===== config.mk =====
export PLATFORM = ihp-sg13g2
export DESIGN_NAME = rs_codeword_collector
export DESIGN_NICKNAME = d
export VERILOG_FILES = /design/src/rtl/rs_codeword_collector.sv
export SDC_FILE = /design/constraint.sdc
export NUM_CORES = 1
export LEC_CHECK = 0
export BUFFER_PORTS_ARGS = -buffer_cell sg13g2_buf_4
export CORE_UTILIZATION = 30
export CTS_BUF_LIST = sg13g2_buf_2 sg13g2_buf_4 sg13g2_buf_8
export CTS_CLUSTER_DIAMETER = 200
export DETAILED_ROUTE_END_ITERATION = 7
export PLACE_DENSITY_LB_ADDON = 0.12
export SLEW_MARGIN = 20
export SYNTH_ARGS = -nofsm -noshare
export SYNTH_HDL_FRONTEND = slang
export SYNTH_SLANG_ARGS = --single-unit

===== constraint.sdc =====
create_clock -name clk -period 1.3 [get_ports clk]
set_clock_uncertainty 0.15 [all_clocks]
set_input_delay 0.13 -clock clk [delete_from_list [all_inputs] [get_ports clk]]
set_output_delay 0.13 -clock clk [all_outputs]
set_load 0.05 [all_outputs]

===== src/rtl/rs_codeword_collector.sv =====
`default_nettype none
// ============================================================================
// Module   : rs_codeword_collector
// Purpose  : Collects a stream of GF(2^8) symbols into complete N-symbol
//            Reed-Solomon codewords for the syndrome stage. Two ping-pong
//            buffers let one codeword fill while the other is presented.
//            Frame 0th symbol lands in the MSBs, last symbol in the LSBs.
// Ports    :
//   clk        in   rising-edge clock
//   rst_n      in   asynchronous active-low reset
//   sym_in     in   received symbol
//   sym_valid  in   sym_in valid this cycle
//   sym_sop    in   sym_in is first symbol of a codeword (with sym_valid)
//   sym_ready  out  block accepts a symbol this cycle (registered)
//   cw_out     out  assembled codeword (N*SYMBOL_WIDTH bits)
//   cw_valid   out  cw_out holds a complete codeword
//   cw_ready   in   downstream accepts cw_out
//   err_short  out  1-cycle pulse: partial frame discarded by early sop
//   err_nosop  out  1-cycle pulse: symbol dropped, no frame open
// Notes    : N must be at least 2.
// Revision : 1.0 - initial release
// ============================================================================
module rs_codeword_collector #(
  parameter int N            = 18,
  parameter int SYMBOL_WIDTH = 8
) (
  input  logic                         clk,
  input  logic                         rst_n,
  input  logic [SYMBOL_WIDTH-1:0]      sym_in,
  input  logic                         sym_valid,
  input  logic                         sym_sop,
  output logic                         sym_ready,
  output logic [N*SYMBOL_WIDTH-1:0]    cw_out,
  output logic                         cw_valid,
  input  logic                         cw_ready,
  output logic                         err_short,
  output logic                         err_nosop
);

  localparam int                c_cnt_w    = (N > 1) ? $clog2(N) : 1;
  localparam logic [c_cnt_w-1:0] c_last_idx = c_cnt_w'(N - 1);
  localparam logic [c_cnt_w-1:0] c_one      = c_cnt_w'(1);

  typedef enum logic [1:0] {
    BUF_EMPTY   = 2'd0,
    BUF_FILLING = 2'd1,
    BUF_FULL    = 2'd2
  } buf_state_t;

  // Per-buffer state and storage. Slot s holds the symbol that ends up at
  // cw_out[s*SYMBOL_WIDTH +: SYMBOL_WIDTH], so frame symbol k goes to slot N-1-k.
  buf_state_t                r_state     [2];
  buf_state_t                w_state_nxt [2];
  logic [SYMBOL_WIDTH-1:0]   r_sym       [2][N];

  logic                      r_wsel, w_wsel_nxt;
  logic                      r_rsel, w_rsel_nxt;
  logic [c_cnt_w-1:0]        r_cnt, w_cnt_nxt;
  logic                      r_sym_ready, w_sym_ready_nxt;
  logic                      r_err_short, w_err_short_nxt;
  logic                      r_err_nosop, w_err_nosop_nxt;

  logic                      w_in_xfer;
  logic                      w_out_xfer;
  logic                      w_wr_en;
  logic [c_cnt_w-1:0]        w_slot;

  assign w_in_xfer  = sym_valid & r_sym_ready;
  assign w_out_xfer = cw_valid & cw_ready;

  // --------------------------------------------------------------------------
  // Next-state logic for the buffer states, selects, counter and flags.
  // The read side and the fill side always touch different buffers when both
  // are active: a buffer being filled is never FULL, so it cannot be presenting.
  // --------------------------------------------------------------------------
  always_comb begin
    w_state_nxt     = r_state;
    w_wsel_nxt      = r_wsel;
    w_rsel_nxt      = r_rsel;
    w_cnt_nxt       = r_cnt;
    w_err_short_nxt = 1'b0;
    w_err_nosop_nxt = 1'b0;
    w_wr_en         = 1'b0;
    w_slot          = c_last_idx - r_cnt;

    if (w_out_xfer) begin
      w_state_nxt[r_rsel] = BUF_EMPTY;
      w_rsel_nxt          = ~r_rsel;
    end

    if (w_in_xfer) begin
      if (sym_sop) begin
        // Start (or restart) a frame in the current fill buffer.
        w_wr_en              = 1'b1;
        w_slot               = c_last_idx;
        w_state_nxt[r_wsel]  = BUF_FILLING;
        w_cnt_nxt            = c_one;
        w_err_short_nxt      = (r_cnt != '0);
      end else if (r_cnt == '0) begin
        // No frame open: the symbol is dropped.
        w_err_nosop_nxt = 1'b1;
      end else begin
        w_wr_en = 1'b1;
        if (r_cnt == c_last_idx) begin
          w_state_nxt[r_wsel] = BUF_FULL;
          w_wsel_nxt          = ~r_wsel;
          w_cnt_nxt           = '0;
        end else begin
          w_state_nxt[r_wsel] = BUF_FILLING;
          w_cnt_nxt           = r_cnt + c_one;
        end
      end
    end

    // Ready for next cycle is decided from the state the buffers will be in,
    // so the output never depends combinationally on cw_ready or sym_valid.
    w_sym_ready_nxt = (w_state_nxt[w_wsel_nxt] != BUF_FULL);
  end

  // --------------------------------------------------------------------------
  // Control registers
  // --------------------------------------------------------------------------
  always_ff @(posedge clk or negedge rst_n) begin
    if (!rst_n) begin
      r_state[0]  <= BUF_EMPTY;
      r_state[1]  <= BUF_EMPTY;
      r_wsel      <= 1'b0;
      r_rsel      <= 1'b0;
      r_cnt       <= '0;
      r_sym_ready <= 1'b0;
      r_err_short <= 1'b0;
      r_err_nosop <= 1'b0;
    end else begin
      r_state[0]  <= w_state_nxt[0];
      r_state[1]  <= w_state_nxt[1];
      r_wsel      <= w_wsel_nxt;
      r_rsel      <= w_rsel_nxt;
      r_cnt       <= w_cnt_nxt;
      r_sym_ready <= w_sym_ready_nxt;
      r_err_short <= w_err_short_nxt;
      r_err_nosop <= w_err_nosop_nxt;
    end
  end

  // --------------------------------------------------------------------------
  // Symbol storage
  // --------------------------------------------------------------------------
  always_ff @(posedge clk or negedge rst_n) begin
    if (!rst_n) begin
      for (int b = 0; b < 2; b++) begin
        for (int s = 0; s < N; s++) begin
          r_sym[b][s] <= '0;
        end
      end
    end else if (w_wr_en) begin
      for (int b = 0; b < 2; b++) begin
        for (int s = 0; s < N; s++) begin
          if ((r_wsel == b[0]) && (w_slot == c_cnt_w'(s))) begin
            r_sym[b][s] <= sym_in;
          end
        end
      end
    end
  end

  // --------------------------------------------------------------------------
  // Outputs
  // --------------------------------------------------------------------------
  generate
    for (genvar s = 0; s < N; s++) begin : g_pack
      assign cw_out[s*SYMBOL_WIDTH +: SYMBOL_WIDTH] = r_sym[r_rsel][s];
    end
  endgenerate

  assign cw_valid  = (r_state[r_rsel] == BUF_FULL);
  assign sym_ready = r_sym_ready;
  assign err_short = r_err_short;
  assign err_nosop = r_err_nosop;

endmodule
`default_nettype wire


===== ihp-sg13g2_excerpts/config.mk =====
# From ihp-sg13g2/config.mk (excerpt)
# The design's config.mk overrides what is set with ?=.
export DONT_USE_CELLS += \
sg13g2_lgcp_1 \
sg13g2_sighold \
sg13g2_slgcp_1 \
sg13g2_dfrbp_2
export MIN_ROUTING_LAYER    ?= Metal2
export MAX_ROUTING_LAYER    ?= Metal5

===== ihp-sg13g2_excerpts/tech.lef =====
# From ihp-sg13g2/lef/sg13g2_tech.lef (excerpt)
LAYER Metal2
  TYPE ROUTING ;
  DIRECTION VERTICAL ;
  PITCH 0.48 ;
  WIDTH 0.20 ;
END Metal2
LAYER Metal3
  TYPE ROUTING ;
  DIRECTION HORIZONTAL ;
  PITCH 0.42 ;
  WIDTH 0.20 ;
END Metal3
LAYER Metal4
  TYPE ROUTING ;
  DIRECTION VERTICAL ;
  PITCH 0.48 ;
  WIDTH 0.20 ;
END Metal4
LAYER Metal5
  TYPE ROUTING ;
  DIRECTION HORIZONTAL ;
  PITCH 0.42 ;
  WIDTH 0.20 ;
END Metal5
# From ihp-sg13g2/lef/sg13g2_stdcell.lef (excerpt)
SITE CoreSite
  CLASS CORE ;
  SIZE 0.48 BY 3.78 ;
END CoreSite

===== ihp-sg13g2_excerpts/setRC.tcl =====
# From ihp-sg13g2/setRC.tcl (excerpt)
# Resistance in kohm and capacitance in pF, per um of wire. Final timing uses extracted values instead.
set_layer_rc -layer Metal2 -resistance 2.53519E-03 -capacitance 1.69121E-04
set_layer_rc -layer Metal3 -resistance 1.54329E-03 -capacitance 1.82832E-04
set_layer_rc -layer Metal4 -resistance 6.31424E-04 -capacitance 1.66454E-04
set_layer_rc -layer Metal5 -resistance 6.84051E-04 -capacitance 8.57431E-05
set_wire_rc -signal -resistance 2.07259E-03 -capacitance 1.73072E-04
set_wire_rc -clock -resistance 2.48603E-03 -capacitance 1.44812E-04

===== ihp-sg13g2_excerpts/cells.lib =====
/* Excerpt of the cell library that the flow read, with its values unchanged. It holds, for a
   selection of cell families, the type with the most instances after synthesis of the first run.
   Some cells of the worst setup path after synthesis of the first run are included. Delay tables
   are given for some arcs of that path. Other cells, attributes and tables are omitted. */
/* ihp-sg13g2/lib/sg13g2_stdcell_typ_1p20V_25C.lib */
library (sg13g2_stdcell_typ_1p20V_25C) {
  delay_model : table_lookup;
  capacitive_load_unit (1,pf);
  leakage_power_unit : "1pW";
  time_unit : "1ns";
  voltage_unit : "1V";
  input_threshold_pct_fall : 50;
  input_threshold_pct_rise : 50;
  nom_temperature : 25;
  nom_voltage : 1.2;
  output_threshold_pct_fall : 50;
  output_threshold_pct_rise : 50;
  slew_lower_threshold_pct_fall : 20;
  slew_lower_threshold_pct_rise : 20;
  slew_upper_threshold_pct_fall : 80;
  slew_upper_threshold_pct_rise : 80;
  operating_conditions (sg13g2_stdcell_typ_1p20V_25C) {
    process : 1;
    temperature : 25;
    voltage : 1.2;
  }
  lu_table_template (TIMING_DELAY_7x7ds1) {
    variable_1 : input_net_transition;
    variable_2 : total_output_net_capacitance;
  }
  cell (sg13g2_buf_1) {
    area : 7.2576;
    cell_leakage_power : 110.317;
    pin (X) {
      direction : "output";
      function : "A";
    }
    pin (A) {
      direction : "input";
      capacitance : 0.00226339;
      rise_capacitance : 0.00229273;
      fall_capacitance : 0.00223405;
    }
  }
  cell (sg13g2_buf_2) {
    area : 9.072;
    pin (X) {
      direction : "output";
      function : "A";
      timing () {
        related_pin : "A";
        timing_sense : positive_unate;
        timing_type : combinational;
        cell_rise (TIMING_DELAY_7x7ds1) {
          index_1 ("0.0186, 0.0966, 0.174, 0.3294, 0.6408, 1.263, 2.5074");
          index_2 ("0.001, 0.0468, 0.078, 0.1296, 0.216, 0.36, 0.6");
          values ( \
            "0.0560683, 0.126202, 0.169967, 0.241918, 0.362315, 0.562233, 0.895548", \
            "0.0935084, 0.164723, 0.20844, 0.280341, 0.400506, 0.601202, 0.934418", \
            "0.117733, 0.190429, 0.234213, 0.306203, 0.42641, 0.626761, 0.960431", \
            "0.152792, 0.229717, 0.272788, 0.344359, 0.46425, 0.664215, 0.997503", \
            "0.200937, 0.287749, 0.330368, 0.401223, 0.520785, 0.719891, 1.05289", \
            "0.26609, 0.368462, 0.411913, 0.48229, 0.601108, 0.800279, 1.13212", \
            "0.354724, 0.48041, 0.528316, 0.600564, 0.719995, 0.917843, 1.24889" \
          );
        }
      }
    }
    pin (A) {
      direction : "input";
      capacitance : 0.00261926;
      rise_capacitance : 0.002663;
      fall_capacitance : 0.00257552;
    }
  }
  cell (sg13g2_dfrbpq_1) {
    area : 48.9888;
    cell_leakage_power : 510.516;
    pin (Q) {
      direction : "output";
      function : "IQ";
    }
    pin (CLK) {
      direction : "input";
      capacitance : 0.00276968;
      rise_capacitance : 0.00296935;
      fall_capacitance : 0.00253673;
    }
    pin (D) {
      direction : "input";
      capacitance : 0.00141962;
      rise_capacitance : 0.00140953;
      fall_capacitance : 0.00142972;
    }
    pin (RESET_B) {
      direction : "input";
      capacitance : 0.00508666;
      rise_capacitance : 0.00509659;
      fall_capacitance : 0.00507838;
    }
    ff (IQ,IQN) {
      clear : "RESET_B'";
      clocked_on : "CLK";
      next_state : "D";
    }
  }
  cell (sg13g2_mux2_1) {
    area : 18.144;
    cell_leakage_power : 246.339;
    pin (X) {
      direction : "output";
      function : "(!S*A0)+(S*A1)";
    }
    pin (A0) {
      direction : "input";
      capacitance : 0.00278055;
      rise_capacitance : 0.00282301;
      fall_capacitance : 0.00273808;
    }
    pin (A1) {
      direction : "input";
      capacitance : 0.00288461;
      rise_capacitance : 0.0029269;
      fall_capacitance : 0.00284232;
    }
    pin (S) {
      direction : "input";
      capacitance : 0.00505031;
      rise_capacitance : 0.00509659;
      fall_capacitance : 0.00500403;
    }
  }
  cell (sg13g2_nand2_1) {
    area : 7.2576;
    cell_leakage_power : 81.2456;
    pin (Y) {
      direction : "output";
      function : "!(A*B)";
    }
    pin (A) {
      direction : "input";
      capacitance : 0.00288593;
      rise_capacitance : 0.00292764;
      fall_capacitance : 0.00284422;
    }
    pin (B) {
      direction : "input";
      capacitance : 0.00297812;
      rise_capacitance : 0.00309603;
      fall_capacitance : 0.0028602;
    }
  }
  cell (sg13g2_nor2_2) {
    area : 10.8864;
    pin (Y) {
      direction : "output";
      function : "!(A+B)";
      timing () {
        related_pin : "B";
        timing_sense : negative_unate;
        timing_type : combinational;
        cell_rise (TIMING_DELAY_7x7ds1) {
          index_1 ("0.0186, 0.0966, 0.174, 0.3294, 0.6408, 1.263, 2.5074");
          index_2 ("0.001, 0.0234, 0.039, 0.0648, 0.108, 0.18, 0.3");
          values ( \
            "0.0310609, 0.0993172, 0.144975, 0.219761, 0.344584, 0.552478, 0.899323", \
            "0.0515849, 0.133242, 0.179925, 0.255235, 0.380412, 0.588677, 0.935714", \
            "0.062146, 0.161613, 0.212425, 0.289809, 0.415365, 0.623506, 0.970105", \
            "0.0767924, 0.204997, 0.266687, 0.354271, 0.486423, 0.696637, 1.04305", \
            "0.0960221, 0.26652, 0.346924, 0.456857, 0.612191, 0.839146, 1.19266", \
            "0.121341, 0.34647, 0.454533, 0.599503, 0.797765, 1.07213, 1.46405", \
            "0.153764, 0.45101, 0.594452, 0.790402, 1.05603, 1.41106, 1.90204" \
          );
        }
      }
    }
    pin (A) {
      direction : "input";
      capacitance : 0.00580332;
      rise_capacitance : 0.0057576;
      fall_capacitance : 0.00584904;
    }
    pin (B) {
      direction : "input";
      capacitance : 0.00560432;
      rise_capacitance : 0.00575112;
      fall_capacitance : 0.00545751;
    }
  }
}

-- Use of the excerpt's cells after synthesis of the first run
- cells by type (library cell ; count ; total area (sq um)):
    mux2_1 ; 433 ; 7856.4
    dfrbpq_1 ; 302 ; 14794.6
    buf_1 ; 53 ; 384.7
    nand2_1 ; 34 ; 246.8
    buf_2 ; 21 ; 190.5
    nor2_2 ; 5 ; 54.4
    types not in the excerpt (25) ; 125 ; 1496.7
    total ; 973 ; 25024.1

-- Cell delays on the worst setup path before layout of the first run
OpenSTA, ideal clock, no wires.
- path kind: reg-to-reg
- clock arrival at the launching flip-flop: 0.0000 ns
- arc by arc (library cell ; pins ; edge in and out ; input slew (ns) ; load (pF) ; arc delay (ns) ; arrival at the output (ns)):
    dfrbpq_1 ; CLK->Q ; rise->rise ; 0.0000 ; 0.0642 ; 0.3261 ; 0.3261
    nand3b_1 ; C->Y ; rise->fall ; 0.2668 ; 0.0036 ; 0.1345 ; 0.4606
    buf_4 ; A->X ; fall->fall ; 0.0778 ; 0.0304 ; 0.1114 ; 0.5720
    or2_1 ; B->X ; fall->fall ; 0.0394 ; 0.0172 ; 0.1414 ; 0.7134
    nor2_2 ; B->Y ; fall->rise ; 0.0689 ; 0.0172 ; 0.0998 ; 0.8132
    and2_1 ; A->X ; rise->rise ; 0.0940 ; 0.0027 ; 0.1026 ; 0.9158
    buf_2 ; A->X ; rise->rise ; 0.0276 ; 0.0408 ; 0.1214 ; 1.0372
    mux2_1 ; S->X ; rise->fall ; 0.0925 ; 0.0014 ; 0.1715 ; 1.2087
- arrival: 1.2087 ns
- data required time: 1.0278 ns
- setup slack: -0.1810 ns

==> results of run 1 <==
[synthesized netlist by cell type, types with 4 or more instances]
library cell and count:
a21oi_1 6, a22oi_1 4, and2_1 7, buf_1 53, buf_2 21, buf_4 18, buf_8 5, dfrbpq_1 302
inv_1 6, mux2_1 433, nand2_1 34, nand2_2 9, nand2b_1 5, nand3_1 6, nor2_1 11, nor2_2 5
nor3_1 4, nor3_2 6, o21ai_1 15
[registers in the layout, indices dropped and copies added (netlist names)]
register	cells
err_nosop	1
r_wsel	1
r_rsel	1
err_short	1
r_cnt	5
sym_ready	1
r_state	4
r_sym	288
[cell type report]
cell class	count	area, um^2	share of cell area (%)
Sequential cell	302	14800	45.2
Multi-Input combinational cell	565	9320	28.5
Timing Repair Buffer	436	7410	22.7
Clock buffer	49	1160	3.53
Inverter	6	32.7	0.0998
Clock inverter	1	7.26	0.0222
[cells in the final DEF, fill, tap and decap left out, drive strengths merged]
cell / count
dfrbpq: 302
nand2b: 5
dlygate4sd3: 9
inv: 7
nand4: 2
nand3: 6
and4: 1
mux2: 433
a21o: 1
a22oi: 4
nor4: 1
nor3: 10
nand3b: 1
buf: 476
and3: 3
nand2: 43
and2: 7
a21oi: 7
or2: 3
o21ai: 15
xnor2: 3
nor2b: 4
nor2: 16
[power by group through the flow]
stage | Sequential (mW) | Clock (mW) | Combinational (mW)
finish | 14.8 | 5.22 | 4.99
detailed placement | 14.9 | 0 | 4.39
global route | 14.9 | 5.66 | 5.32
CTS | 14.8 | 5.32 | 4.91
floorplan | 14.8 | 0 | 2.76
global placement | 14.9 | 0 | 4.39
[metrics by stage]
step                      TNS, ns  power, mW  instance area [um^2]  hold WS (ns)  std cells
after floorplan             -1.21       17.6                 25100        0.0770        973
after CTS                  -25.82       25.0                 32000        0.0191       1344
final                      -20.06       25.0                 32700        0.0410       1359
after global routing       -53.08       25.9                 32700        0.0216       1359
after global placement     -22.64       19.3                 29200         0.158       1269
after detailed placement   -25.07       19.3                 29200         0.159       1269
[routing by layer]
metal,vias up,wire (um),global-route usage (%),part of all wire (%)
Metal5,-,0,0,0
Metal4,0,73,0,0.13
Metal3,16,27700,12.8,49
Metal2,3831,28200,15.5,50
Metal1,4434,-,-,-
[worst reg2reg max path, stage by stage, from the launching register on]
cell,delay (ns)
dfrbpq_2,0.21
nand3b_1,0.17
or2_2,0.20
nor2_2,0.09
buf_8,0.10
buf_1,0.07
nand2_2,0.05
buf_8,0.10
mux2_1,0.14
[cell families (layout without fill, tap and decap cells)]
| logic type | after synthesis | after routing |
|---|---|---|
| AO/OA/AOI/OAI | 27 | 27 |
| XOR/XNOR | 3 | 3 |
| buffers and inverters | 106 | 492 |
| flip-flops | 302 | 302 |
| multiplexers | 433 | 433 |
| AND/OR/NAND/NOR | 102 | 102 |
[final timing paths]
path,from,endpoint,slack (ns),cells after the start
min in group clk,sym_sop,r_cnt[4]$_DFFE_PN0P_,0.06,3
max in group asynchronous,rst_n,r_sym[123]$_DFFE_PN0P_,0.59,3
setup / recovery,sym_ready$_DFF_PN0_,r_sym[47]$_DFFE_PN0P_,-0.10,8
setup reg to reg,sym_ready$_DFF_PN0_,r_sym[47]$_DFFE_PN0P_,-0.10,8
hold reg to reg,r_sym[215]$_DFFE_PN0P_,r_sym[215]$_DFFE_PN0P_,0.16,1
hold / removal,rst_n,r_sym[60]$_DFFE_PN0P_,0.04,2
[repair_timing]
item                                   in CTS  in global routing
hold buffers                                9                  0
setup buffers                              19                 20
endpoints found under the hold margin      25                  0
setup endpoints to repair                 418                429
pin swaps                                  25                 21
gates resized for setup                   194                 77
==> impl_metrics.toml, run 1 <==
[floorplan]
dieArea_um2 = 105000
n_tap_cell = 0
num_rows = 76
core_area_um2 = 82900
initial_core_util_pct = 30.2
dieHeight_um = 324
ios = 161
die_w_um = 324

[hold_path]
hold_class = "primary input to async pin"

[finish]
nets = 1371
drive_gt1_share_pct = 34.9
area_growth_pct = 30.8
fillers = 4883
post-route-util_pct = 39.5
diodes = 0

[cts]
clk_pin_slew_ns = 0.04
clkSinkCount = 302
htree_num_levels = 3
cts_buffers = 47
cts-root-buf = "buf_8"
cts_tree = "done"
clock_path_buffers = 3
clk_latency_ns = 0.31

[setup_path]
start_kind = "flop"
cp_slowest_cell = "dfrbpq_2"
cp_top_family = "simple AND/OR/NAND/NOR gates"
path_cells = "nand3b_1 > or2_2 > nor2_2 > buf_8 > buf_1 > nand2_2 > buf_8 > mux2_1"
worstPathRequired_ns = 1.33
crit_path_frequent_cell = "buf_8"
crit_buf_inv = 3
end_kind = "flop"
cp_max_fo = 8
crit_type = "flop to flop"
worst_ep_arrival_time_ns = 1.44
slowest_delay_ns = 0.21

[sta]
fmax_mhz = 712
setup_slack_ns = -0.104
rsz0062_at_grt = "yes"
slew_violations = 0
drv_fanout = 0
finalHoldViolations = 0
period_minus_slack_ns = 1.40
worstMarginPinSlew_ns = 0.295
finalSetupViolations = 375
post-route-period-util_pct = 108
relSlewSlack_pct = 88.2

[route]
viasPerCell = 6.09
wirelength_um = 56000
dr.first_iter.drc_count = 201
vias = 8281
drcViolationCount = 0
first_pass_iters = 4
avgRoutedWirePerCell_um = 41.2
ant_nets = 0

[pwr]
cellLeakagePower_nw = 3450
p_comb_share_pct = 19.9
cellPowerDensity_nw_per_um2 = 764
intPower_mw = 19.7
vdd_drop_max_mv = 15.6
p_clk_share_pct = 20.9
swShare_pct = 21.1
p_switching_mw = 5.27
pwr-share-seq_pct = 59.2

[global_routing]
grt_remaining_overflow = 0
grt.total_usage_pct = 7.04
grt_pass1_wl_um = 81400
grt_max_degree = 9
grt_antenna_before_repair = 0
grt_pass1_vias = 9756

[yosys]
yosysTopAreaCell = "dfrbpq_1"
synthMuxAreaShare_pct = 31.4
synth-seq-cells = 302
synthTopCellsByArea = "dfrbpq_1 (59%), mux2_1 (31%), buf_1 (1.5%), buf_4 (1.0%), nand2_1 (0.99%)"
synth_comb_area_leader = "multiplexers"
synth-main-ff-cell = "dfrbpq_1"
synthXorXnorAreaFrac_pct = 0.174
synthCells = 973
syn_area_per_cell_um2 = 25.7
netlist.area_leader.share_pct = 59.1
syn-cell-area_um2 = 25000
yosys.area_share.simple_pct = 3.78
ys_seq_area_share_pct = 59.1
synth_compound_area_share_pct = 1.04
syn-num-nets = 986
synth.distinct_cells = 31
ys_warn_count = 1

[run_status]
violations = "negative setup slack"
run_status = "finished, violations left"

[place]
dp_slack_ns = -0.181
routabilityCongestion = 0.496
port_buffers = 160
hpwl_um = 41100

[run]
drv_cap = 0
No activity file was read; power rests on OpenSTA's default activity.
==> run 2, diff against run 1 <==
- PLACE_DENSITY_LB_ADDON: 0.12 -> not set
==> impl_metrics.toml, run 2 (same netlist as run 1, synthesis figures left out) <==
[floorplan]
dieHeight_um = 324
n_tap_cell = 0
core_area_um2 = 82900
ios = 161
dieArea_um2 = 105000
die_w_um = 324
initial_core_util_pct = 30.2
num_rows = 76

[cts]
cts_buffers = 47
clk_latency_ns = 0.30
cts-root-buf = "buf_8"
clk_pin_slew_ns = 0.03
htree_num_levels = 3
cts_tree = "done"
clkSinkCount = 302
clock_path_buffers = 3

[finish]
fillers = 4828
top_register = "r_sym"
diodes = 0
post-route-util_pct = 39.4
drive_gt1_share_pct = 36.1
largest_register_ffs = 288
final_cell_mix = "mux2_1 (375), dfrbpq_1 (296), buf_8 (198)"
final_common_cell = "mux2_1"
area_growth_pct = 30.6
reg_top3 = "r_sym (288), r_cnt (5), r_state (4)"
nets = 1379
final_cell_count_no_fill = 1367
final_area_um2 = 32700

[sta]
finalSetupViolations = 344
finalHoldViolations = 0
slew_violations = 0
rsz0062_at_grt = "yes"
setup_slack_ns = -0.131
setup_tns_ns = -17.53
period_minus_slack_ns = 1.43
hold_slack_ns = 0.0991
post-route-period-util_pct = 110
relSlewSlack_pct = 89.6
drv_fanout = 0
fmax_mhz = 699
worstMarginPinSlew_ns = 0.261

[route]
ant_nets = 0
wirelength_um = 53800
drcViolationCount = 0
avgRoutedWirePerCell_um = 39.4
vias = 8588
dr.first_iter.drc_count = 343
first_pass_iters = 4
viasPerCell = 6.28

[run_status]
violations = "negative setup slack"
run_status = "finished, violations left"

[setup_path]
reg2reg_from = "r_cnt[1]$_DFFE_PN0P_"
cp_slowest_cell = "dfrbpq_2"
cp_max_fo = 8
r2r_end = "r_sym[281]$_DFFE_PN0P_"
reg2reg_slack_ns = -0.07
worstPathRequired_ns = 1.02
crit_type = "flop to output pin"
cp_top_family = "buffers and inverters"
crit_path_frequent_cell = "buf_16"
ff2ff_path_depth = 8
path_cells = "buf_16 > buf_16 > buf_16 > mux2_2 > buf_8"
start_kind = "flop"
crit_buf_inv = 4
end_kind = "output pin"
slowest_delay_ns = 0.26
worst_ep_arrival_time_ns = 1.15

[place]
postPlaceCellArea_um2 = 28900
hpwl_um = 40600
dp.cells = 1265
port_buffers = 160
dp_slack_ns = -0.272
routabilityCongestion = 0.506

[pwr]
vdd_drop_max_mv = 26.5
cellLeakagePower_nw = 3460
cellPowerDensity_nw_per_um2 = 765
total_power_mw = 25.0

[hold_path]
hold_path_depth = 5
worstHoldStart = "sym_valid"
min_to = "err_nosop$_DFF_PN0_"
hold_class = "primary input to flop"

[run]
drv_cap = 0

[global_routing]
grt_pass1_wl_um = 78400
grt_max_degree = 9
grt_antenna_before_repair = 0
grt.total_usage_pct = 6.70
grt_pass1_vias = 9721
grt_remaining_overflow = 0
[run 2: what timing repair did]
item | CTS | global route
setup buffers | 18 | 31
pin swaps | 21 | 35
endpoints found under the setup margin | 419 | 429
hold buffers | 11 | 0
gates cloned | 0 | 0
resized for setup | 163 | 144
endpoints found under the hold margin | 37 | 0
[run 2: how the worst max path moves through the flow]
| stage | start | endpoint | slack, ns | depth (start not counted) |
|---|---|---|---|---|
| 2_1_floorplan | sym_ready$_DFF_PN0_ | r_sym[10]$_DFFE_PN0P_ | -0.06 | 7 |
| 3_3_place_gp | sym_sop | r_sym[224]$_DFFE_PN0P_ | -0.25 | 7 |
| 3_5_place_dp | sym_sop | r_sym[224]$_DFFE_PN0P_ | -0.27 | 7 |
| 4_1_cts | r_rsel$_DFFE_PN0P_ | cw_out[50] | -0.18 | 5 |
| 5_1_grt | r_rsel$_DFFE_PN0P_ | cw_out[100] | -0.23 | 5 |
| 6_report | r_rsel$_DFFE_PN0P_ | cw_out[55] | -0.13 | 5 |
[run 2: layout make-up]
type,instances,area (um^2),area share (%)
Clock inverter,1,7.26,0.0222
Sequential cell,302,14800,45.3
Timing Repair Buffer,444,7320,22.4
Inverter,6,32.7,0.0999
Multi-Input combinational cell,565,9360,28.7
Clock buffer,49,1160,3.54
[run 2: metal layers]
metal	track usage, %	up-vias	wire [um]
Metal1	-	4454	-
Metal3	11.5	83	25200
Metal5	0	-	0
Metal2	15.6	4051	27900
Metal4	0.0650	0	739
[run 2: worst reg2reg max path: stages (launching register included)]
cell      delay, ns
dfrbpq_2       0.21
buf_2          0.09
buf_8          0.07
buf_8          0.07
nor2b_2        0.05
nand3_1        0.12
nor3_2         0.16
buf_2          0.16
mux2_1         0.17
[run 2: power breakdown]
group          internal, mW  switching (mW)
Clock                  2.78            2.30
Combinational          2.62            2.48
Sequential             14.4           0.457
